This design was run with a modified .lib file in place of the original IHP SG13G2 PDK's. Gate delays, capacitances and power were changed (see the excerpt below), so these are not the results of the original IHP SG13G2. The PDK's .lef, .gds and wire RC files are unchanged.

## config.mk

```make
export PLATFORM = ihp-sg13g2
export DESIGN_NAME = seg7_scan_capture_flat
export DESIGN_NICKNAME = d
export VERILOG_FILES = /design/src/rtl/seg7_pkg.sv /design/src/rtl/seg7_scan_capture_if.sv /design/src/rtl/seg7_pattern_decoder.sv /design/src/rtl/seg7_scan_capture.sv /design/src/flat_wrapper.sv
export SDC_FILE = /design/constraint.sdc
export NUM_CORES = 1
export LEC_CHECK = 0
export BUFFER_PORTS_ARGS = -buffer_cell sg13g2_buf_2
export CORE_ASPECT_RATIO = 0.75
export CORE_UTILIZATION = 52
export CTS_BUF_LIST = sg13g2_buf_16
export DETAILED_ROUTE_END_ITERATION = 8
export GPL_TIMING_DRIVEN = 0
export LIB_FILES = /design/modified/sg13g2_stdcell_typ_1p20V_25C.lib
export PLACE_DENSITY = 0.77
export SLEW_MARGIN = 20
export SYNTH_ARGS = -nofsm -noshare
export SYNTH_HDL_FRONTEND = slang
export SYNTH_SLANG_ARGS = --single-unit
```

## constraint.sdc

```tcl
create_clock -name clk -period 1.3 [get_ports clk]
set_input_delay 0.195 -clock clk [delete_from_list [all_inputs] [get_ports clk]]
set_output_delay 0.195 -clock clk [all_outputs]
set_load 0.03 [all_outputs]
```

## src/rtl/seg7_pkg.sv

```systemverilog
// Shared constants and types for the seven-segment scan capture monitor.
// Segment patterns use {g,f,e,d,c,b,a} bit order, active high.
package seg7_pkg;

    localparam logic [6:0] SEG_0     = 7'h3F;
    localparam logic [6:0] SEG_1     = 7'h06;
    localparam logic [6:0] SEG_2     = 7'h5B;
    localparam logic [6:0] SEG_3     = 7'h4F;
    localparam logic [6:0] SEG_4     = 7'h66;
    localparam logic [6:0] SEG_5     = 7'h6D;
    localparam logic [6:0] SEG_6     = 7'h7D;
    localparam logic [6:0] SEG_7     = 7'h07;
    localparam logic [6:0] SEG_8     = 7'h7F;
    localparam logic [6:0] SEG_9     = 7'h6F;
    localparam logic [6:0] SEG_BLANK = 7'h00;

    localparam logic [3:0] DIGIT_BLANK   = 4'hF;
    localparam logic [3:0] DIGIT_INVALID = 4'hE;

    typedef enum logic {
        SETTLE = 1'b0,
        HOLD   = 1'b1
    } scan_state_e;

    typedef struct packed {
        logic       err;
        logic [3:0] digit;
    } decode_t;

endpackage

```

## src/rtl/seg7_scan_capture_if.sv

```systemverilog
// Display-bus tap: raw segment/select lines in, captured frame and status out.
interface seg7_scan_capture_if #(
    parameter int NUM_DIGITS = 6
);
    logic [6:0]              seg_in;
    logic [NUM_DIGITS-1:0]   dig_sel_in;
    logic [4*NUM_DIGITS-1:0] digits_out;
    logic [NUM_DIGITS-1:0]   digit_err_out;
    logic                    frame_valid_out;
    logic                    scan_err_out;

    modport master (
        output seg_in, dig_sel_in,
        input  digits_out, digit_err_out, frame_valid_out, scan_err_out
    );

    modport slave (
        input  seg_in, dig_sel_in,
        output digits_out, digit_err_out, frame_valid_out, scan_err_out
    );
endinterface

```

## src/rtl/seg7_pattern_decoder.sv

```systemverilog
// Maps a segment pattern back to its BCD digit; the inverse of the display encoder.
module seg7_pattern_decoder
    import seg7_pkg::*;
(
    input  logic [6:0] seg,
    output decode_t    dec
);

    always_comb begin
        // NOTE: default assignment first keeps this always_comb latch-free
        dec = '{err: 1'b0, digit: DIGIT_INVALID};
        case (seg)
            SEG_0:     dec.digit = 4'd0;
            SEG_1:     dec.digit = 4'd1;
            SEG_2:     dec.digit = 4'd2;
            SEG_3:     dec.digit = 4'd3;
            SEG_4:     dec.digit = 4'd4;
            SEG_5:     dec.digit = 4'd5;
            SEG_6:     dec.digit = 4'd6;
            SEG_7:     dec.digit = 4'd7;
            SEG_8:     dec.digit = 4'd8;
            SEG_9:     dec.digit = 4'd9;
            SEG_BLANK: dec.digit = DIGIT_BLANK;
            default:   dec.err   = 1'b1;
        endcase
    end

endmodule

```

## src/rtl/seg7_scan_capture.sv

```systemverilog
// Receive-side monitor for the multiplexed 7-segment bus: captures each stable
// digit dwell and publishes complete, coherent frames of decoded digits.
module seg7_scan_capture
    import seg7_pkg::*;
#(
    parameter int NUM_DIGITS     = 6,
    parameter int STABLE_CYCLES  = 4,
    parameter int TIMEOUT_CYCLES = 65536
) (
    input  logic              clk,
    input  logic              rst_n,
    seg7_scan_capture_if.slave bus
);

    localparam int CNT_W = $clog2(STABLE_CYCLES);
    localparam int TO_W  = $clog2(TIMEOUT_CYCLES);

    logic [6:0]            seg_s1, seg_s2, seg_q;
    logic [NUM_DIGITS-1:0] sel_s1, sel_s2, sel_q;
    logic [CNT_W-1:0]      cnt;
    logic [TO_W-1:0]       to_cnt;
    scan_state_e           state;
    logic [NUM_DIGITS-1:0] seen;
    logic [3:0]            shadow_digit [NUM_DIGITS];
    logic [NUM_DIGITS-1:0] shadow_err;
    logic [4*NUM_DIGITS-1:0] digits_r;
    logic [NUM_DIGITS-1:0] digit_err_r;
    logic                  frame_valid_r;
    logic                  scan_err_r;
    decode_t               dec;

    logic changed, stable, sel_onehot, sel_multi;
    logic evaluate, capture, multi_err, timeout, frame_done;

    // seg_q/sel_q hold the previous sample; every sample in a stable run equals it.
    assign changed    = (seg_s2 != seg_q) || (sel_s2 != sel_q);
    assign stable     = (cnt == CNT_W'(STABLE_CYCLES - 1));
    assign sel_onehot = $onehot(sel_q);
    assign sel_multi  = (sel_q != '0) && !sel_onehot;
    assign evaluate   = (state == SETTLE) && stable;
    assign capture    = evaluate && sel_onehot;
    assign multi_err  = evaluate && sel_multi;
    assign timeout    = (to_cnt == TO_W'(TIMEOUT_CYCLES - 1)) && !capture;
    assign frame_done = &seen;

    seg7_pattern_decoder u_decoder (
        .seg (seg_q),
        .dec (dec)
    );

    // Synchronisers, previous-sample register and saturating stability counter.
    always_ff @(posedge clk or negedge rst_n) begin
        if (!rst_n) begin
            seg_s1 <= '0;
            seg_s2 <= '0;
            seg_q  <= '0;
            sel_s1 <= '0;
            sel_s2 <= '0;
            sel_q  <= '0;
            cnt    <= '0;
        end else begin
            // NOTE: sequential state uses <= so every flop samples pre-edge values
            seg_s1 <= bus.seg_in;
            seg_s2 <= seg_s1;
            seg_q  <= seg_s2;
            sel_s1 <= bus.dig_sel_in;
            sel_s2 <= sel_s1;
            sel_q  <= sel_s2;
            if (changed)
                cnt <= '0;
            else if (!stable)
                cnt <= cnt + 1'b1;
        end
    end

    // Dwell FSM; a change seen on the evaluation cycle starts the next dwell directly.
    always_ff @(posedge clk or negedge rst_n) begin
        if (!rst_n) begin
            state      <= SETTLE;
            scan_err_r <= 1'b0;
        end else begin
            scan_err_r <= multi_err || timeout;
            case (state)
                SETTLE: if (stable && !changed) state <= HOLD;
                HOLD:   if (changed)            state <= SETTLE;
                default:                        state <= SETTLE;
            endcase
        end
    end

    // Seen mask, shadows, published frame and inter-capture timeout.
    always_ff @(posedge clk or negedge rst_n) begin
        if (!rst_n) begin
            seen          <= '0;
            shadow_err    <= '0;
            to_cnt        <= '0;
            digits_r      <= {NUM_DIGITS{DIGIT_BLANK}};
            digit_err_r   <= '0;
            frame_valid_r <= 1'b0;
            // NOTE: the shadow array is small and is reset so a discarded frame leaves nothing behind
            for (int i = 0; i < NUM_DIGITS; i++)
                shadow_digit[i] <= DIGIT_BLANK;
        end else begin
            frame_valid_r <= frame_done;

            if (frame_done) begin
                for (int i = 0; i < NUM_DIGITS; i++)
                    digits_r[4*i +: 4] <= shadow_digit[i];
                digit_err_r <= shadow_err;
            end

            if (capture) begin
                for (int i = 0; i < NUM_DIGITS; i++) begin
                    if (sel_q[i]) begin
                        shadow_digit[i] <= dec.digit;
                        shadow_err[i]   <= dec.err;
                    end
                end
            end

            if (capture)
                seen <= (frame_done ? '0 : seen) | sel_q;
            else if (frame_done || timeout)
                seen <= '0;

            if (capture || timeout)
                to_cnt <= '0;
            else
                to_cnt <= to_cnt + 1'b1;
        end
    end

    assign bus.digits_out      = digits_r;
    assign bus.digit_err_out   = digit_err_r;
    assign bus.frame_valid_out = frame_valid_r;
    assign bus.scan_err_out    = scan_err_r;

endmodule

```

## src/flat_wrapper.sv

```systemverilog
// flat-port wrapper written by rule: the top's interface ports become plain ports
module seg7_scan_capture_flat import seg7_pkg::*;
#(
    parameter int NUM_DIGITS     = 6,
    parameter int STABLE_CYCLES  = 4,
    parameter int TIMEOUT_CYCLES = 65536
)
  (clk, rst_n, bus_seg_in, bus_dig_sel_in, bus_digits_out, bus_digit_err_out, bus_frame_valid_out, bus_scan_err_out);
  seg7_scan_capture_if #(.NUM_DIGITS(NUM_DIGITS)) bus_i ();
  input  logic clk;
  input  logic rst_n;
  input wire logic [$bits(bus_i.seg_in)-1:0] bus_seg_in;
  input wire logic [$bits(bus_i.dig_sel_in)-1:0] bus_dig_sel_in;
  output wire logic [$bits(bus_i.digits_out)-1:0] bus_digits_out;
  output wire logic [$bits(bus_i.digit_err_out)-1:0] bus_digit_err_out;
  output wire logic [$bits(bus_i.frame_valid_out)-1:0] bus_frame_valid_out;
  output wire logic [$bits(bus_i.scan_err_out)-1:0] bus_scan_err_out;
  assign bus_i.seg_in = bus_seg_in;
  assign bus_i.dig_sel_in = bus_dig_sel_in;
  assign bus_digits_out = bus_i.digits_out;
  assign bus_digit_err_out = bus_i.digit_err_out;
  assign bus_frame_valid_out = bus_i.frame_valid_out;
  assign bus_scan_err_out = bus_i.scan_err_out;
  seg7_scan_capture #(.NUM_DIGITS(NUM_DIGITS), .STABLE_CYCLES(STABLE_CYCLES), .TIMEOUT_CYCLES(TIMEOUT_CYCLES)) u_core (.clk(clk), .rst_n(rst_n), .bus(bus_i));
endmodule
```

## ihp-sg13g2_excerpts/config.mk

```make
# Some lines of ihp-sg13g2/config.mk
# The design's config.mk overrides what is set with ?=.
export DONT_USE_CELLS += \
sg13g2_lgcp_1 \
sg13g2_sighold \
sg13g2_slgcp_1 \
sg13g2_dfrbp_2
export MIN_ROUTING_LAYER    ?= Metal2
export MAX_ROUTING_LAYER    ?= Metal5
```

## ihp-sg13g2_excerpts/tech.lef

```lef
# Some lines of ihp-sg13g2/lef/sg13g2_tech.lef
LAYER Metal2
  TYPE ROUTING ;
  DIRECTION VERTICAL ;
  PITCH 0.48 ;
  WIDTH 0.20 ;
END Metal2
LAYER Metal3
  TYPE ROUTING ;
  DIRECTION HORIZONTAL ;
  PITCH 0.42 ;
  WIDTH 0.20 ;
END Metal3
LAYER Metal4
  TYPE ROUTING ;
  DIRECTION VERTICAL ;
  PITCH 0.48 ;
  WIDTH 0.20 ;
END Metal4
LAYER Metal5
  TYPE ROUTING ;
  DIRECTION HORIZONTAL ;
  PITCH 0.42 ;
  WIDTH 0.20 ;
END Metal5
# Some lines of ihp-sg13g2/lef/sg13g2_stdcell.lef
SITE CoreSite
  CLASS CORE ;
  SIZE 0.48 BY 3.78 ;
END CoreSite
```

## ihp-sg13g2_excerpts/setRC.tcl

```tcl
# Some lines of ihp-sg13g2/setRC.tcl
# Resistance in kohm and capacitance in pF, per um of wire. Final timing uses extracted values instead.
set_layer_rc -layer Metal2 -resistance 2.53519E-03 -capacitance 1.69121E-04
set_layer_rc -layer Metal3 -resistance 1.54329E-03 -capacitance 1.82832E-04
set_layer_rc -layer Metal4 -resistance 6.31424E-04 -capacitance 1.66454E-04
set_layer_rc -layer Metal5 -resistance 6.84051E-04 -capacitance 8.57431E-05
set_wire_rc -signal -resistance 2.07259E-03 -capacitance 1.73072E-04
set_wire_rc -clock -resistance 2.48603E-03 -capacitance 1.44812E-04
```

## ihp-sg13g2_excerpts/modified/cells.lib

```liberty
/* modified .lib: these are not the original PDK's values */
/* Excerpt of the modified library that the flow read. Cells: for some kinds of gate, the type with
   the most instances after synthesis (run 1). Some cells of the worst setup path after layout (run
   1) are included. Delay tables are given for some arcs of that path, cut to the rows and columns
   near its slews and loads. Of an arc's conditions, only those that set its delay on the path are
   kept. The other tables are samples, cut to their first index points. Other cells, attributes and
   tables are omitted. */
/* /design/modified/sg13g2_stdcell_typ_1p20V_25C.lib (modified) */
library (sg13g2_stdcell_typ_1p20V_25C) {
  delay_model : table_lookup;
  capacitive_load_unit (1,pf);
  leakage_power_unit : "1pW";
  time_unit : "1ns";
  voltage_unit : "1V";
  input_threshold_pct_fall : 50;
  input_threshold_pct_rise : 50;
  nom_voltage : 1.2;
  output_threshold_pct_fall : 50;
  output_threshold_pct_rise : 50;
  slew_lower_threshold_pct_fall : 20;
  slew_lower_threshold_pct_rise : 20;
  slew_upper_threshold_pct_fall : 80;
  slew_upper_threshold_pct_rise : 80;
  power_lut_template (POWER_7x7ds1) {
    variable_1 : input_transition_time;
    variable_2 : total_output_net_capacitance;
  }
  lu_table_template (TIMING_DELAY_7x7ds1) {
    variable_1 : input_net_transition;
    variable_2 : total_output_net_capacitance;
  }
  power_lut_template (passive_POWER_7x1ds1) {
    variable_1 : input_transition_time;
  }
  cell (sg13g2_a21oi_1) {
    area : 9.072;
    cell_leakage_power : 85.8578;
    pin (Y) {
      direction : "output";
      function : "!((A1*A2)+B1)";
    }
    pin (A1) {
      direction : "input";
      capacitance : 0.00283308;
    }
    pin (A2) {
      direction : "input";
      capacitance : 0.00286652;
    }
    pin (B1) {
      direction : "input";
      capacitance : 0.00270559;
    }
  }
  cell (sg13g2_a21oi_2) {
    area : 14.5152;
    pin (Y) {
      direction : "output";
      function : "!((A1*A2)+B1)";
      timing () {
        related_pin : "A2";
        timing_sense : negative_unate;
        timing_type : combinational;
        cell_fall (TIMING_DELAY_7x7ds1) {
          index_1 ("0.174, 0.3294, 0.6408");
          index_2 ("0.001, 0.0468");
          values ( \
            "0.108296, 0.259475", \
            "0.139113, 0.326087", \
            "0.180135, 0.430135" \
          );
        }
      }
    }
    pin (A1) {
      direction : "input";
      capacitance : 0.00546426;
    }
    pin (A2) {
      direction : "input";
      capacitance : 0.00571546;
    }
    pin (B1) {
      direction : "input";
      capacitance : 0.0053017;
    }
  }
  cell (sg13g2_and4_1) {
    area : 14.5152;
    cell_leakage_power : 135.199;
    pin (X) {
      direction : "output";
      function : "(A*B*C*D)";
      timing () {
        related_pin : "C";
        timing_sense : positive_unate;
        timing_type : combinational;
        cell_rise (TIMING_DELAY_7x7ds1) {
          index_1 ("0.0186, 0.0966, 0.174");
          index_2 ("0.001, 0.0234");
          values ( \
            "0.141104, 0.227648", \
            "0.170544, 0.257389", \
            "0.192983, 0.281022" \
          );
        }
      }
    }
    pin (A) {
      direction : "input";
      capacitance : 0.00260675;
    }
    pin (B) {
      direction : "input";
      capacitance : 0.00274537;
    }
    pin (C) {
      direction : "input";
      capacitance : 0.00274031;
    }
    pin (D) {
      direction : "input";
      capacitance : 0.00274907;
    }
  }
  cell (sg13g2_buf_1) {
    area : 7.2576;
    cell_leakage_power : 101.492;
    pin (X) {
      direction : "output";
      function : "A";
      timing () {
        related_pin : "A";
        timing_sense : positive_unate;
        timing_type : combinational;
        cell_rise (TIMING_DELAY_7x7ds1) {
          index_1 ("0.0186, 0.0966");
          index_2 ("0.001, 0.0234, 0.039");
          values ( \
            "0.0472159, 0.109549, 0.150946", \
            "0.0788256, 0.141767, 0.183231" \
          );
        }
      }
    }
    pin (A) {
      direction : "input";
      capacitance : 0.00203705;
    }
  }
  cell (sg13g2_dfrbpq_1) {
    area : 48.9888;
    cell_leakage_power : 525.831;
    pin (Q) {
      direction : "output";
      function : "IQ";
    }
    pin (CLK) {
      direction : "input";
      capacitance : 0.00304665;
      internal_power () {
        rise_power (passive_POWER_7x1ds1) {
          index_1 ("0.0186, 0.0966, 0.174");
          values ( \
            "0.0175644, 0.0169502, 0.0169922" \
          );
        }
      }
    }
    pin (D) {
      direction : "input";
      capacitance : 0.00156158;
    }
    pin (RESET_B) {
      direction : "input";
      capacitance : 0.00559533;
    }
    ff (IQ,IQN) {
      clear : "RESET_B'";
      clocked_on : "CLK";
      next_state : "D";
    }
  }
  cell (sg13g2_dfrbpq_2) {
    area : 50.8032;
    pin (Q) {
      direction : "output";
      function : "IQ";
      timing () {
        related_pin : "CLK";
        timing_sense : non_unate;
        timing_type : rising_edge;
        cell_fall (TIMING_DELAY_7x7ds1) {
          index_1 ("0.0186, 0.0966, 0.174");
          index_2 ("0.001, 0.0468");
          values ( \
            "0.15512, 0.213127", \
            "0.190067, 0.248007", \
            "0.21361, 0.271545" \
          );
        }
      }
    }
    pin (CLK) {
      direction : "input";
      capacitance : 0.00305697;
    }
    pin (D) {
      direction : "input";
      capacitance : 0.00156561;
    }
    pin (RESET_B) {
      direction : "input";
      capacitance : 0.00564379;
    }
    ff (IQ,IQN) {
      clear : "RESET_B'";
      clocked_on : "CLK";
      next_state : "D";
    }
  }
  cell (sg13g2_inv_1) {
    area : 5.4432;
    cell_leakage_power : 41.5821;
    pin (Y) {
      direction : "output";
      function : "!(A)";
      timing () {
        related_pin : "A";
        timing_sense : negative_unate;
        timing_type : combinational;
        cell_rise (TIMING_DELAY_7x7ds1) {
          index_1 ("0.0186, 0.0966, 0.174");
          index_2 ("0.001, 0.0234, 0.039");
          values ( \
            "0.0156292, 0.0645216, 0.0973841", \
            "0.0302734, 0.096808, 0.13098", \
            "0.0375891, 0.122383, 0.16054" \
          );
        }
      }
    }
    pin (A) {
      direction : "input";
      capacitance : 0.00283878;
    }
  }
  cell (sg13g2_mux2_1) {
    area : 18.144;
    cell_leakage_power : 248.802;
    pin (X) {
      direction : "output";
      function : "(!S*A0)+(S*A1)";
      internal_power () {
        related_pin : "S";
        rise_power (POWER_7x7ds1) {
          index_1 ("0.0186, 0.0966");
          index_2 ("0.001, 0.0234");
          values ( \
            "0.008986, 0.0093628", \
            "0.00889558, 0.00925326" \
          );
        }
      }
    }
    pin (A0) {
      direction : "input";
      capacitance : 0.00278055;
    }
    pin (A1) {
      direction : "input";
      capacitance : 0.00288461;
    }
    pin (S) {
      direction : "input";
      capacitance : 0.00505031;
    }
  }
  cell (sg13g2_mux2_2) {
    area : 19.9584;
    pin (X) {
      direction : "output";
      function : "(!S*A0)+(S*A1)";
      timing () {
        related_pin : "S";
        timing_sense : positive_unate;
        timing_type : combinational;
        when : "(!A0 * A1)";
        cell_fall (TIMING_DELAY_7x7ds1) {
          index_1 ("0.0966, 0.174");
          index_2 ("0.001, 0.0468");
          values ( \
            "0.128624, 0.19161", \
            "0.147986, 0.211814" \
          );
        }
      }
    }
    pin (A0) {
      direction : "input";
      capacitance : 0.00277208;
    }
    pin (A1) {
      direction : "input";
      capacitance : 0.00287527;
    }
    pin (S) {
      direction : "input";
      capacitance : 0.00504218;
    }
  }
  cell (sg13g2_nand2_1) {
    area : 7.2576;
    cell_leakage_power : 63.3716;
    pin (Y) {
      direction : "output";
      function : "!(A*B)";
    }
    pin (A) {
      direction : "input";
      capacitance : 0.00282821;
    }
    pin (B) {
      direction : "input";
      capacitance : 0.00291856;
    }
  }
  cell (sg13g2_nand2_2) {
    area : 10.8864;
    pin (Y) {
      direction : "output";
      function : "!(A*B)";
      timing () {
        related_pin : "B";
        timing_sense : negative_unate;
        timing_type : combinational;
        cell_fall (TIMING_DELAY_7x7ds1) {
          index_1 ("0.0186, 0.0966");
          index_2 ("0.001, 0.0468");
          values ( \
            "0.0268318, 0.106548", \
            "0.0458844, 0.136122" \
          );
        }
      }
    }
    pin (A) {
      direction : "input";
      capacitance : 0.00547979;
    }
    pin (B) {
      direction : "input";
      capacitance : 0.00559887;
    }
  }
  cell (sg13g2_nor2_1) {
    area : 7.2576;
    cell_leakage_power : 50.5833;
    pin (Y) {
      direction : "output";
      function : "!(A+B)";
    }
    pin (A) {
      direction : "input";
      capacitance : 0.00380085;
    }
    pin (B) {
      direction : "input";
      capacitance : 0.00364882;
    }
  }
  cell (sg13g2_nor3_2) {
    area : 16.3296;
    pin (Y) {
      direction : "output";
      function : "!(A+B+C)";
      timing () {
        related_pin : "A";
        timing_sense : negative_unate;
        timing_type : combinational;
        cell_rise (TIMING_DELAY_7x7ds1) {
          index_1 ("0.0186, 0.0966, 0.174");
          index_2 ("0.001, 0.0468, 0.078");
          values ( \
            "0.0795953, 0.312945, 0.469485", \
            "0.108175, 0.344133, 0.50124", \
            "0.125143, 0.368913, 0.526066" \
          );
        }
      }
    }
    pin (A) {
      direction : "input";
      capacitance : 0.00719961;
    }
    pin (B) {
      direction : "input";
      capacitance : 0.00718975;
    }
    pin (C) {
      direction : "input";
      capacitance : 0.00696481;
    }
  }
  cell (sg13g2_o21ai_1) {
    area : 9.072;
    cell_leakage_power : 77.2504;
    pin (Y) {
      direction : "output";
      function : "!((A1+A2)*B1)";
      timing () {
        related_pin : "B1";
        timing_sense : negative_unate;
        timing_type : combinational;
        when : "(!A1 * A2)";
        cell_rise (TIMING_DELAY_7x7ds1) {
          index_1 ("0.0186, 0.0966");
          index_2 ("0.001, 0.0234, 0.039");
          values ( \
            "0.0319778, 0.126713, 0.190504", \
            "0.0609902, 0.179652, 0.244831" \
          );
        }
      }
      internal_power () {
        related_pin : "B1";
        rise_power (POWER_7x7ds1) {
          index_1 ("0.0186, 0.0966, 0.174");
          index_2 ("0.001, 0.0234, 0.039");
          values ( \
            "0.00181245, 0.00236207, 0.00235391", \
            "0.00164831, 0.00210947, 0.00215118", \
            "0.001807, 0.00195466, 0.00210059" \
          );
        }
      }
    }
    pin (A1) {
      direction : "input";
      capacitance : 0.0032704;
    }
    pin (A2) {
      direction : "input";
      capacitance : 0.00324038;
    }
    pin (B1) {
      direction : "input";
      capacitance : 0.00311334;
    }
  }
  cell (sg13g2_or2_1) {
    area : 9.072;
    cell_leakage_power : 122.938;
    pin (X) {
      direction : "output";
      function : "(A+B)";
      timing () {
        related_pin : "A";
        timing_sense : positive_unate;
        timing_type : combinational;
        cell_rise (TIMING_DELAY_7x7ds1) {
          index_1 ("0.0186, 0.0966");
          index_2 ("0.001, 0.0234");
          values ( \
            "0.0546757, 0.118671", \
            "0.0907245, 0.155227" \
          );
        }
      }
    }
    pin (A) {
      direction : "input";
      capacitance : 0.00219719;
    }
    pin (B) {
      direction : "input";
      capacitance : 0.00204444;
    }
  }
  cell (sg13g2_xor2_1) {
    area : 14.5152;
    cell_leakage_power : 125.676;
    pin (X) {
      direction : "output";
      function : "(A^B)";
      timing () {
        related_pin : "A";
        timing_sense : non_unate;
        timing_type : combinational;
        cell_rise (TIMING_DELAY_7x7ds1) {
          index_1 ("0.0186, 0.0966, 0.174");
          index_2 ("0.001, 0.0234");
          values ( \
            "0.0557899, 0.181134", \
            "0.0829726, 0.212579", \
            "0.0996075, 0.239048" \
          );
        }
      }
    }
    pin (A) {
      direction : "input";
      capacitance : 0.00528565;
    }
    pin (B) {
      direction : "input";
      capacitance : 0.00472476;
    }
  }
}
```

Results with the modified .lib:
Yosys cells after proc, flatten, opt, wreduce, memory -nomap -nowiden
Index checks and enable logic that the tools add are counted.
Word-level totals
  input bits: 15
  flip-flop bits (word level): 126
  logic and storage cells: 86
  output and inout port bits: 32
Cells by class
  multiplexer cells: 11
  bitwise logic cells: 2
  reductions and logical operators: 24
  eq/ne operators: 16
  add/subtract/negate cells: 7
Operators with widths (count)
  7-bit == test (second input constant): 7
  4-bit one-hot mux with 11 select lines: 1
  6-bit two-way mux: 3
  16-bit by 1-bit adder with 16-bit output (second input constant): 1
  16-bit == test (second input constant): 1
  16-bit two-way mux: 1
  7-bit by 3-bit == test with 1-bit output (second input constant): 2
  2-bit AND reduction: 6
  11-bit OR reduction: 1
  7-bit by 6-bit == test with 1-bit output (second input constant): 1
  7-bit logical NOT: 1
  7-bit != test: 1
  1-bit by 1-bit adder with 2-bit output: 3
  3-bit adder: 2
  1-bit logical AND: 6
  6-bit != test: 1
  6-bit bitwise OR: 1
  6-bit AND reduction: 1
  6-bit nonzero test: 1
  1-bit logical OR: 4
  2-bit two-way mux: 2
  3-bit by 1-bit == test with 1-bit output (second input constant): 1
  1-bit logical NOT: 3
  1-bit two-way mux: 3
  other kinds (6): 6

Longest topological paths before layout
Gate-level depths: netlist (run 1).
  depth after elaboration: 10
  gate-level depth with buffers: 9
  depth with buffers taken out: 6

By module
From an unflattened synthesis (run 1), not the netlist that was laid out.
Second synthesis, totals
  cells, all modules: 448
  area, all modules: 9349.5 µm²
Modules (own cells, without submodules)
  seg7_scan_capture: cells each 398, instances 1, area each 8747.2 µm², seq. area each 6172.6 µm²
  seg7_pattern_decoder: cells each 50, instances 1, area each 602.2 µm², seq. area each 0.0 µm²

Worst setup path after synthesis (run 1)
Ideal clock, no wire load.
  path kind: register to register
  from: reg u_core.seg_q[5]
  to: reg u_core.shadow_digit[11] in the netlist's numbering
  cell stages (with the launch flop): 8
  slack: 0.132 ns
  arrival: 1.060 ns
  clock period less this slack: 1.168 ns
  buffers on the path: 1
  required time: 1.192 ns
  library setup time: 0.108 ns
  path through: dfrbpq_1 buf_16 nor3_2 nand2_2 nor3_2 nor4_2 nor3_2 mux2_1
On the way
  cells in the longest elaborated chain, start to end: 2
  elaborated cells on any way between the ends: 12
  classes of those cells: 10 x eq/ne; 1 x mux; 1 x reduce/logical
RTL lines
  from (decl): line seg7_scan_capture.sv:18  | logic [6:0] seg_s1, seg_s2, seg_q;
  from (signal assigned): line seg7_scan_capture.sv:65  | seg_q <= seg_s2;
  7-bit == test (tied with other cells): line seg7_pattern_decoder.sv:12  | case (seg)
  4-bit one-hot mux with 11 select lines (*): line seg7_pattern_decoder.sv:12
  to (signal, indexed assignment): line seg7_scan_capture.sv:115  | shadow_digit[i] <= dec.digit;
  to (decl): line seg7_scan_capture.sv:24  | logic [3:0] shadow_digit [NUM_DIGITS];
Every way passes the cells marked *; elsewhere a longest branch is shown, timed or not.
A chain may end at the register's enable or synchronous reset.

Worst setup path after layout (run 1)
  from: reg u_core.sel_q[4]
  to: reg u_core.shadow_err[5]
On the way
  cells in the longest elaborated chain, start to end: 5
RTL lines
  from (decl): line seg7_scan_capture.sv:19  | logic [NUM_DIGITS-1:0] sel_s1, sel_s2, sel_q;
  from (signal assigned): line seg7_scan_capture.sv:68  | sel_q <= sel_s2;
  1-bit by 1-bit adder with 2-bit output (not written as such): line seg7_scan_capture.sv:38  | assign sel_onehot = $onehot(sel_q);
  3-bit adder (not written as such): line seg7_scan_capture.sv:38
  3-bit by 1-bit == test with 1-bit output: line seg7_scan_capture.sv:38
  1-bit logical AND: line seg7_scan_capture.sv:41  | assign capture = evaluate && sel_onehot;
  2-bit AND reduction (no source line)
  to (signal, indexed assignment): line seg7_scan_capture.sv:116  | shadow_err[i] <= dec.err;
  to (decl): line seg7_scan_capture.sv:25  | logic [NUM_DIGITS-1:0] shadow_err;
Every way passes these cells.

The excerpt's cells in the synthesized netlist (run 1)
Cells by type
  dfrbpq_1: count 126, total area 6172.6 µm²
  nand2_1: count 38, total area 275.8 µm²
  inv_1: count 33, total area 179.6 µm²
  o21ai_1: count 32, total area 290.3 µm²
  mux2_1: count 30, total area 544.3 µm²
  nor2_1: count 27, total area 196.0 µm²
  xor2_1: count 15, total area 217.7 µm²
  a21oi_1: count 14, total area 127.0 µm²
  buf_1: count 9, total area 65.3 µm²
  mux2_2: count 6, total area 119.8 µm²
  nor3_2: count 5, total area 81.6 µm²
  nand2_2: count 4, total area 43.5 µm²
  and4_1: count 3, total area 43.5 µm²
  or2_1: count 2, total area 18.1 µm²
  types not in the excerpt (22): count 72, total area 976.1 µm²
  all cells: count 416, total area 9351.3 µm²

Cell delays on the worst setup path of the routed design (run 1)
Loads are pin plus wire capacitance. Wire resistance can move a delay away from a plain table lookup.
Start of the path
  path kind: register to register
  clock arrival at the launching flip-flop: 0.2523 ns
Arcs
  dfrbpq_2: timing arc CLK to Q, edges rise to fall, wire delay to the input 0.0000 ns, slew at the input 0.0180 ns, fanout 4, load capacitance 0.0204 pF, cell delay 0.1792 ns, arrival at the output 0.4315 ns
  nor3_2: timing arc A to Y, edges fall to rise, wire delay to the input 0.0002 ns, slew at the input 0.0407 ns, fanout 3, load capacitance 0.0199 pF, cell delay 0.1841 ns, arrival at the output 0.6159 ns
  a21oi_2: timing arc A2 to Y, edges rise to fall, wire delay to the input 0.0003 ns, slew at the input 0.1767 ns, fanout 1, load capacitance 0.0060 pF, cell delay 0.1253 ns, arrival at the output 0.7415 ns
  o21ai_1: timing arc B1 to Y, edges fall to rise, wire delay to the input 0.0001 ns, slew at the input 0.0685 ns, fanout 1, load capacitance 0.0050 pF, cell delay 0.0701 ns, arrival at the output 0.8117 ns
  and4_1: timing arc C to X, edges rise to rise, wire delay to the input 0.0000 ns, slew at the input 0.1101 ns, fanout 1, load capacitance 0.0102 pF, cell delay 0.2100 ns, arrival at the output 1.0217 ns
  buf_8: timing arc A to X, edges rise to rise, wire delay to the input 0.0001 ns, slew at the input 0.0674 ns, fanout 3, load capacitance 0.0272 pF, cell delay 0.0853 ns, arrival at the output 1.1072 ns
  buf_1: timing arc A to X, edges rise to rise, wire delay to the input 0.0001 ns, slew at the input 0.0271 ns, fanout 1, load capacitance 0.0084 pF, cell delay 0.0713 ns, arrival at the output 1.1785 ns
  nand2_2: timing arc B to Y, edges rise to fall, wire delay to the input 0.0001 ns, slew at the input 0.0409 ns, fanout 6, load capacitance 0.0432 pF, cell delay 0.1078 ns, arrival at the output 1.2864 ns
  mux2_2: timing arc S to X, edges fall to fall, wire delay to the input 0.0007 ns, slew at the input 0.1146 ns, fanout 1, load capacitance 0.0070 pF, cell delay 0.1414 ns, arrival at the output 1.4285 ns
At the end point
  arrival: 1.4286 ns
  required time: 1.4438 ns
  slack: 0.0152 ns

Results with the modified .lib:
==> load_flow_metrics.sql, run 1 <==
INSERT INTO impl_metrics (metric_group, metric, value, unit) VALUES
('final_layout', 'syn2layout_area_growth', '35.4', '%'),
('run_status', 'failed_checks', 'max-fanout violations', ''),
('synthesis', 'netlist_instances', '416', ''),
('synthesis', 'synthesis.area', '9350', 'um^2'),
('clock_network', 'cts.clk_slew.worst_paths', '0.02', 'ns'),
('global_routing', 'grt_max_degree', '17', ''),
('sta', 'slew-limit-headroom', '0.902', ''),
('clock_network', 'clock_sinks', '126', ''),
('critical_path', 'worst-setup-path-type', 'flip-flop to flip-flop', ''),
('final_layout', 'final_net_count', '587', ''),
('sta', 'tightest_slew', '0.246', 'ns'),
('final_layout', 'seq_area', '6190', 'um^2'),
('route', 'drt_wl_total', '15900', 'um'),
('global_routing', 'gr-usage-metal4', '0.00439', ''),
('floorplan', 'placeableCoreArea', '17500', 'um^2'),
('pwr', 'power_density', '1290', 'nW/um^2'),
('route', 'avgViaCountPerCell', '6.04', ''),
('global_routing', 'grt_most_used_layer', 'Metal2', ''),
('clock_network', 'clk_latency', '0.26', 'ns'),
('route', 'drc', '0', ''),
('place', 'place.port_buffers', '46', ''),
('synthesis', 'netlist.area_leader.share', '0.660', ''),
('place', 'dpl.hpwl', '9930', 'um'),
('sta', 'final_min_period_over_clock_period', '0.988', ''),
('synthesis', 'synth.yosys.seq_area_share', '0.660', ''),
('route', 'detailedRoute.firstIterationViolations', '273', ''),
('global_routing', 'grt_usage', '0.0757', ''),
('critical_path', 'critical_path_data_arrival_time', '1.43', 'ns'),
('sta', 'grt_setup_unrepaired', 'true', ''),
('synthesis', 'syn-mean-instance-area', '22.5', 'um^2'),
('synthesis', 'synthesized_flop_and_latch_total', '126', ''),
('global_routing', 'antenna_found_initial', '0', ''),
('floorplan', 'row_count', '30', ''),
('synthesis', 'synth_warnings', '1', ''),
('route', 'vias', '3453', ''),
('synthesis', 'synth.cells.most_frequent', '126 x dfrbpq_1, 38 x nand2_1, 33 x inv_1', ''),
('synthesis', 'synth_nets', '431', ''),
('sta', 'setup_viol', '0', ''),
('clock_network', 'cts-root-to-sink-buffers', '3', ''),
('place', 'post_placement_cell_area', '9990', 'um^2'),
('place', 'gpl_wtd_cong', '0.474', ''),
('final_layout', 'layout-drive-gt1-share', '0.290', ''),
('critical_path', 'timing.critical_path.required', '1.44', 'ns'),
('floorplan', 'die-area', '28700', 'um^2'),
('clock_network', 'cts_buffers', '49', ''),
('final_layout', 'multiInputGateArea', '2790', 'um^2'),
('clock_network', 'tritoncts', 'done', ''),
('synthesis', 'synth_top_area_cell', 'dfrbpq_1', ''),
('worst_hold_path', 'hold_path.class', 'input port to flip-flop', ''),
('pwr', 'power.ir.vdd_worst', '0.0171', 'V'),
('final_layout', 'nFillCells', '648', ''),
('floorplan', 'top_level_port_count', '47', ''),
('final_layout', 'non_filler_cell_area_final', '12700', 'um^2'),
('clock_network', 'cts-root-buf', 'buf_16', ''),
('global_routing', 'metal2_usage', '0.199', ''),
('sta', 'pins_over_their_fanout_limit', '1', ''),
('critical_path', 'ff2ff_path_depth', '8', ''),
('floorplan', 'die_w', '190', 'um'),
('route', 'first_pass_iters', '4', ''),
('floorplan', 'floorplan.tapcells', '0', ''),
('synthesis', 'synth_top_flop_cell', 'dfrbpq_1', ''),
('synthesis', 'synthMostInstantiatedCell', 'dfrbpq_1', ''),
('critical_path', 'timing.critical_path.from_type', 'flip-flop', ''),
('sta', 'setup_tns', '0', 'ns'),
('sta', 'final_hold_violation_count', '0', ''),
('critical_path', 'critical_path.endpoint_type', 'flip-flop', ''),
('final_layout', 'insertedDiodeCount', '0', ''),
('worst_hold_path', 'hold_depth', '1', ''),
('route', 'antenna_violating_nets_post_route', '0', ''),
('sta', 'finalMaxSlewViolations', '0', ''),
('run_status', 'status', 'complete, but fails checks', '');
-- per-layer routing --
layer   vias to the layer above  wire (um)  share of wire
Metal1                     1804          -              -
Metal2                     1548       8480           0.53
Metal3                      101       6680           0.42
Metal4                        0        701          0.044
Metal5                        -          0              0
-- sequential cells by signal (all words and copies together) (netlist names), 2 cells and up --
| name | flops |
|---|---|
| u_core.bus.digits_out | 24 |
| u_core.shadow_digit | 24 |
| u_core.to_cnt | 16 |
| u_core.seg_q | 7 |
| u_core.seg_s1 | 7 |
| u_core.seg_s2 | 7 |
| u_core.bus.digit_err_out | 6 |
| u_core.seen | 6 |
| u_core.sel_q | 6 |
| u_core.sel_s1 | 6 |
| u_core.sel_s2 | 6 |
| u_core.shadow_err | 6 |
| u_core.cnt | 2 |
-- worst paths after layout --
| kind | end | start | slack (ns) |
|---|---|---|---|
| setup / recovery | u_core.shadow_err[5]$_DFFE_PN0P_ | u_core.sel_q[4]$_DFF_PN0_ | 0.02 |
| hold / removal | u_core.sel_s1[2]$_DFF_PN0_ | bus_dig_sel_in[2] | 0.02 |
| setup reg to reg | u_core.shadow_err[5]$_DFFE_PN0P_ | u_core.sel_q[4]$_DFF_PN0_ | 0.02 |
| hold reg to reg | u_core.seg_s2[3]$_DFF_PN0_ | u_core.seg_s1[3]$_DFF_PN0_ | 0.17 |
| max in group asynchronous | u_core.shadow_digit[7]$_DFFE_PN1P_ | rst_n | 0.22 |
| min in group asynchronous | u_core.to_cnt[7]$_DFF_PN0_ | rst_n | 0.25 |
-- timing repair --
action | CTS | global route
hold endpoints to repair | 0 | 1
setup buffers | 18 | 14
hold buffers | 0 | 1
cloned | 0 | 0
gates resized for setup | 12 | 27
pin swaps | 9 | 19
setup endpoints to repair | 50 | 58
-- final cells by class --
type	instances	area share
sequential	126	0.489
buffer	13	0.0202
multi-input combinational	240	0.221
inverter	33	0.0142
clock buffer	49	0.176
clock inverter	2	0.000860
timing repair buffer	109	0.0800
-- cells in the final DEF, fill, tap and decap left out, drive strengths merged, types with 2 or more instances in the layout --
master  instances
and4            3
nand2b          5
xnor2          14
nand3           9
xor2           15
mux2           36
nor2           29
nor3            8
nand2          42
and2            3
dfrbpq        126
nor2b           5
or2             3
nand4           9
nor4            6
a22oi           2
and3            3
o21ai          32
inv            35
buf           170
a21oi          14
-- logic make-up (layout without fill, tap and decap cells) --
kind of cell,after synthesis,in the layout,share of synthesized area
AOI/OAI and AO/OA,49,49,0.0483
xor gates and xnor gates,29,29,0.0450
buffers and inverters,50,206,0.0489
DFF,126,126,0.660
muxes,36,36,0.0710
and+or+nand+nor,126,126,0.127
-- power breakdown --
| group | total, mW | internal (mW) | switching, mW |
|---|---|---|---|
| sequential | 8.40 | 8.38 | 0.0249 |
| clock | 7.72 | 6.06 | 1.66 |
| combinational | 0.219 | 0.0998 | 0.119 |
| total | 16.3 | 14.5 | 1.80 |
-- metrics by stage --
| stage | total power [mW] | util | hold WS [ns] | cells | worst slack, ns |
|---|---|---|---|---|---|
| detailed placement | 8.64 | 0.570 | 0.171 | 492 | -0.360 |
| global placement | 8.64 | 0.557 | 0.172 | 462 | -0.602 |
| global route | 16.6 | 0.722 | 0.00144 | 572 | -0.0619 |
| floorplan | 8.54 | - | 0.171 | 416 | 0.132 |
| CTS | 16.4 | 0.708 | 0.00574 | 558 | 0.00480 |
| finish | 16.3 | 0.722 | 0.0249 | 572 | 0.0152 |
-- critical path: stages (launching register included) --
cell and delay [ns]:
dfrbpq_2 0.18, nor3_2 0.18, a21oi_2 0.13, o21ai_1 0.07, and4_1 0.21, buf_8 0.09
buf_1 0.07, nand2_2 0.11, mux2_2 0.14
Power figures use the tool's default switching activity.
==> run 2, diff against run 1 <==
--- a/config.mk
+++ b/config.mk
@@ -5,14 +5,15 @@
 export SDC_FILE = /design/constraint.sdc
 export NUM_CORES = 1
 export LEC_CHECK = 0
-export BUFFER_PORTS_ARGS = -buffer_cell sg13g2_buf_2
 export CORE_ASPECT_RATIO = 0.75
-export CORE_UTILIZATION = 52
+export CORE_UTILIZATION = 55
 export CTS_BUF_LIST = sg13g2_buf_16
 export DETAILED_ROUTE_END_ITERATION = 8
+export DONT_BUFFER_PORTS = 1
 export GPL_TIMING_DRIVEN = 0
 export LIB_FILES = /design/modified/sg13g2_stdcell_typ_1p20V_25C.lib
-export PLACE_DENSITY = 0.77
+export PLACE_DENSITY = 0.78
+export REMOVE_ABC_BUFFERS = 1
 export SLEW_MARGIN = 20
 export SYNTH_ARGS = -nofsm -noshare
 export SYNTH_HDL_FRONTEND = slang
Results with the modified .lib:
==> run 2 against run 1 <==
  * The run ends with max-fanout violations, negative setup slack unresolved
  * Critical path depth fell by 1
  * Via count fell by 8.2%
  * Setup slack got worse by 0.045 ns
  * Clock skew rose by 0.0019 ns
  * Sequential share of layout area rose by 2.3 points
  * Sequential power barely moved
  * Register-to-register slack got worse by 0.04 ns
  * Global-route usage fell by 0.47 points
  * Core utilization rose by 1.2 points
  * Largest power group unchanged
  * Power fell by 0.46%
==> load_flow_metrics.sql, run 2 (synthesis gave the netlist of run 1 again) <==
INSERT INTO impl_metrics (metric_group, metric, value, unit) VALUES
('run_status', 'status', 'complete, but fails checks', ''),
('run_status', 'failed_checks', 'max-fanout violations, negative setup slack', ''),
('place', 'post_placement_cell_area', '9180', 'um^2'),
('sta', 'fin_worst_hold_slack', '0.0496', 'ns'),
('final_layout', 'insertedDiodeCount', '0', ''),
('sta', 'final_min_period_over_clock_period', '1.02', ''),
('sta', 'timing.fmax', '752', 'MHz'),
('sta', 'tightest_slew', '0.401', 'ns'),
('critical_path', 'worst-setup-path-type', 'flip-flop to flip-flop', ''),
('clock_network', 'clk_latency', '0.26', 'ns'),
('place', 'gpl_wtd_cong', '0.478', ''),
('floorplan', 'die_w', '186', 'um'),
('critical_path', 'critical_path.endpoint_type', 'flip-flop', ''),
('critical_path', 'r2r_end', 'u_core.seen[4]$_DFFE_PN0P_', ''),
('final_layout', 'non_filler_cell_area_final', '12100', 'um^2'),
('final_layout', 'syn2layout_area_growth', '29.4', '%'),
('clock_network', 'tritoncts', 'done', ''),
('clock_network', 'cts_buffers', '49', ''),
('floorplan', 'top_level_port_count', '47', ''),
('place', 'placed_instance_count', '414', ''),
('floorplan', 'die_h', '148', 'um'),
('pwr', 'p_leak', '383', 'nW'),
('clock_network', 'cts-root-buf', 'buf_16', ''),
('worst_hold_path', 'hold_path.class', 'input port to asynchronous set/reset pin', ''),
('global_routing', 'grt_max_degree', '127', ''),
('place', 'dpl.hpwl', '8060', 'um'),
('global_routing', 'global_route_wire_length_before_repair', '21900', 'um'),
('route', 'drc', '0', ''),
('route', 'antenna_violating_nets_post_route', '0', ''),
('floorplan', 'placeableCoreArea', '16500', 'um^2'),
('final_layout', 'final_common_cell', 'dfrbpq_1', ''),
('sta', 'timing.final.ws_setup', '-0.0297', 'ns'),
('critical_path', 'critical_path_data_arrival_time', '1.45', 'ns'),
('sta', 'final_period_minus_worst_setup_slack', '1.33', 'ns'),
('final_layout', 'finalNonFillerCells', '510', ''),
('sta', 'grt_setup_unrepaired', 'true', ''),
('critical_path', 'critical_path_fanouts_max', '7', ''),
('sta', 'worst_clock_skew', '0.00661', 'ns'),
('run', 'max_cap_viol_count', '0', ''),
('global_routing', 'overflow_left_after_global_routing', '0', ''),
('pwr', 'fin_total_pwr', '16.3', 'mW'),
('route', 'drt_wl_total', '14500', 'um'),
('pwr', 'power.ir.vdd_worst', '0.0127', 'V'),
('critical_path', 'timing.rr.start', 'u_core.sel_q[4]$_DFF_PN0_', ''),
('floorplan', 'start_util', '0.568', ''),
('clock_network', 'clock_sinks', '126', ''),
('floorplan', 'row_count', '29', ''),
('sta', 'pins_over_their_fanout_limit', '1', ''),
('route', 'detailedRoute.firstIterationViolations', '196', ''),
('critical_path', 'reg2reg_setup_slack', '-0.03', 'ns'),
('sta', 'slew-limit-headroom', '0.840', ''),
('route', 'first_pass_iters', '4', ''),
('global_routing', 'grt_usage', '0.0710', ''),
('final_layout', 'nFillCells', '589', ''),
('final_layout', 'final_cell_mix', '119 x dfrbpq_1, 49 x buf_16, 38 x nand2_1', ''),
('global_routing', 'via_count_of_the_first_global_routing_pass', '3267', ''),
('pwr', 'power_density', '1340', 'nW/um^2'),
('final_layout', 'utilization', '0.735', ''),
('global_routing', 'antenna_found_initial', '0', ''),
('critical_path', 'timing.critical_path.required', '1.42', 'ns'),
('final_layout', 'final_net_count', '525', ''),
('critical_path', 'ff2ff_path_depth', '7', ''),
('sta', 'final_hold_violation_count', '0', ''),
('route', 'wl_per_cell', '28.4', 'um'),
('sta', 'finalMaxSlewViolations', '0', ''),
('route', 'avgViaCountPerCell', '6.22', ''),
('critical_path', 'timing.critical_path.from_type', 'flip-flop', ''),
('clock_network', 'cts-root-to-sink-buffers', '3', ''),
('route', 'vias', '3171', ''),
('critical_path', 'crit_path_start', 'u_core.sel_q[4]$_DFF_PN0_', ''),
('clock_network', 'clock_tree.htree_level_count', '5', ''),
('final_layout', 'layout-drive-gt1-share', '0.231', ''),
('floorplan', 'floorplan.tapcells', '0', ''),
('floorplan', 'die-area', '27400', 'um^2'),
('place', 'place.port_buffers', '0', ''),
('sta', 'setup_viol', '2', ''),
('clock_network', 'cts.clk_slew.worst_paths', '0.02', 'ns');
## run 2: changes by cell type in the layout (fill, tap and decap cells not counted), sizes merged
cell | previous run | this run
buf | 170 | 96
dlygate4sd3 | 1 | 13
## run 2: critical path, cell delays in order (launching register included)
cell	delay, ns
dfrbpq_2	0.18
nor3_2	0.16
a21oi_1	0.14
o21ai_1	0.09
and4_1	0.25
buf_8	0.10
nand2_2	0.12
a21oi_2	0.14
## run 2: how the worst max path moves through the flow
stage | endpoint | cells past startpoint
floorplan | u_core.bus.digits_out[0]$_DFFE_PN1P_ | 5
global placement | u_core.bus.digits_out[0]$_DFFE_PN1P_ | 5
detailed placement | u_core.shadow_digit[11]$_DFFE_PN1P_ | 7
CTS | u_core.bus.digits_out[13]$_DFFE_PN1P_ | 9
global route | u_core.seen[4]$_DFFE_PN0P_ | 7
finish | u_core.seen[4]$_DFFE_PN0P_ | 7
## run 2: metrics by stage
stage	setup TNS, ns	setup WS, ns
final	-0.0310	-0.0297
after floorplan	-1.55	-0.0636
after CTS	0	0.00785
after global placement	-11.35	-0.394
after detailed placement	-7.10	-0.312
after global routing	-1.58	-0.108
## run 2: area by class of cell
type | instances | area (um^2) | area share
Sequential cell | 126 | 6190 | 0.511
Multi-Input combinational cell | 240 | 2770 | 0.228
Clock buffer | 49 | 2220 | 0.184
Timing Repair Buffer | 60 | 738 | 0.0610
Inverter | 33 | 180 | 0.0148
Clock inverter | 2 | 10.9 | 0.000900
## run 2: timing repair
item / 4_1_cts / 5_1_grt
setup endpoints to repair: 55 / 70
endpoints found under the hold margin: 13 / 0
setup buffers: 13 / 19
hold buffers: 13 / 0
gates resized for setup: 7 / 34
gates cloned: 0 / 0
pin swaps: 6 / 14
## run 2: metal layers
metal / global-route usage / vias up / wire length, um
Metal1: - / 1675 / -
Metal2: 0.181 / 1448 / 8290
Metal3: 0.110 / 48 / 6010
Metal4: 0 / 0 / 159
Metal5: 0 / - / 0
## run 2: where the power goes
| group | total, mW | internal (mW) | switching, mW |
|---|---|---|---|
| registers | 8.41 | 8.38 | 0.0343 |
| clock network | 7.72 | 6.06 | 1.66 |
| logic | 0.128 | 0.0802 | 0.0482 |
| total | 16.3 | 14.5 | 1.75 |
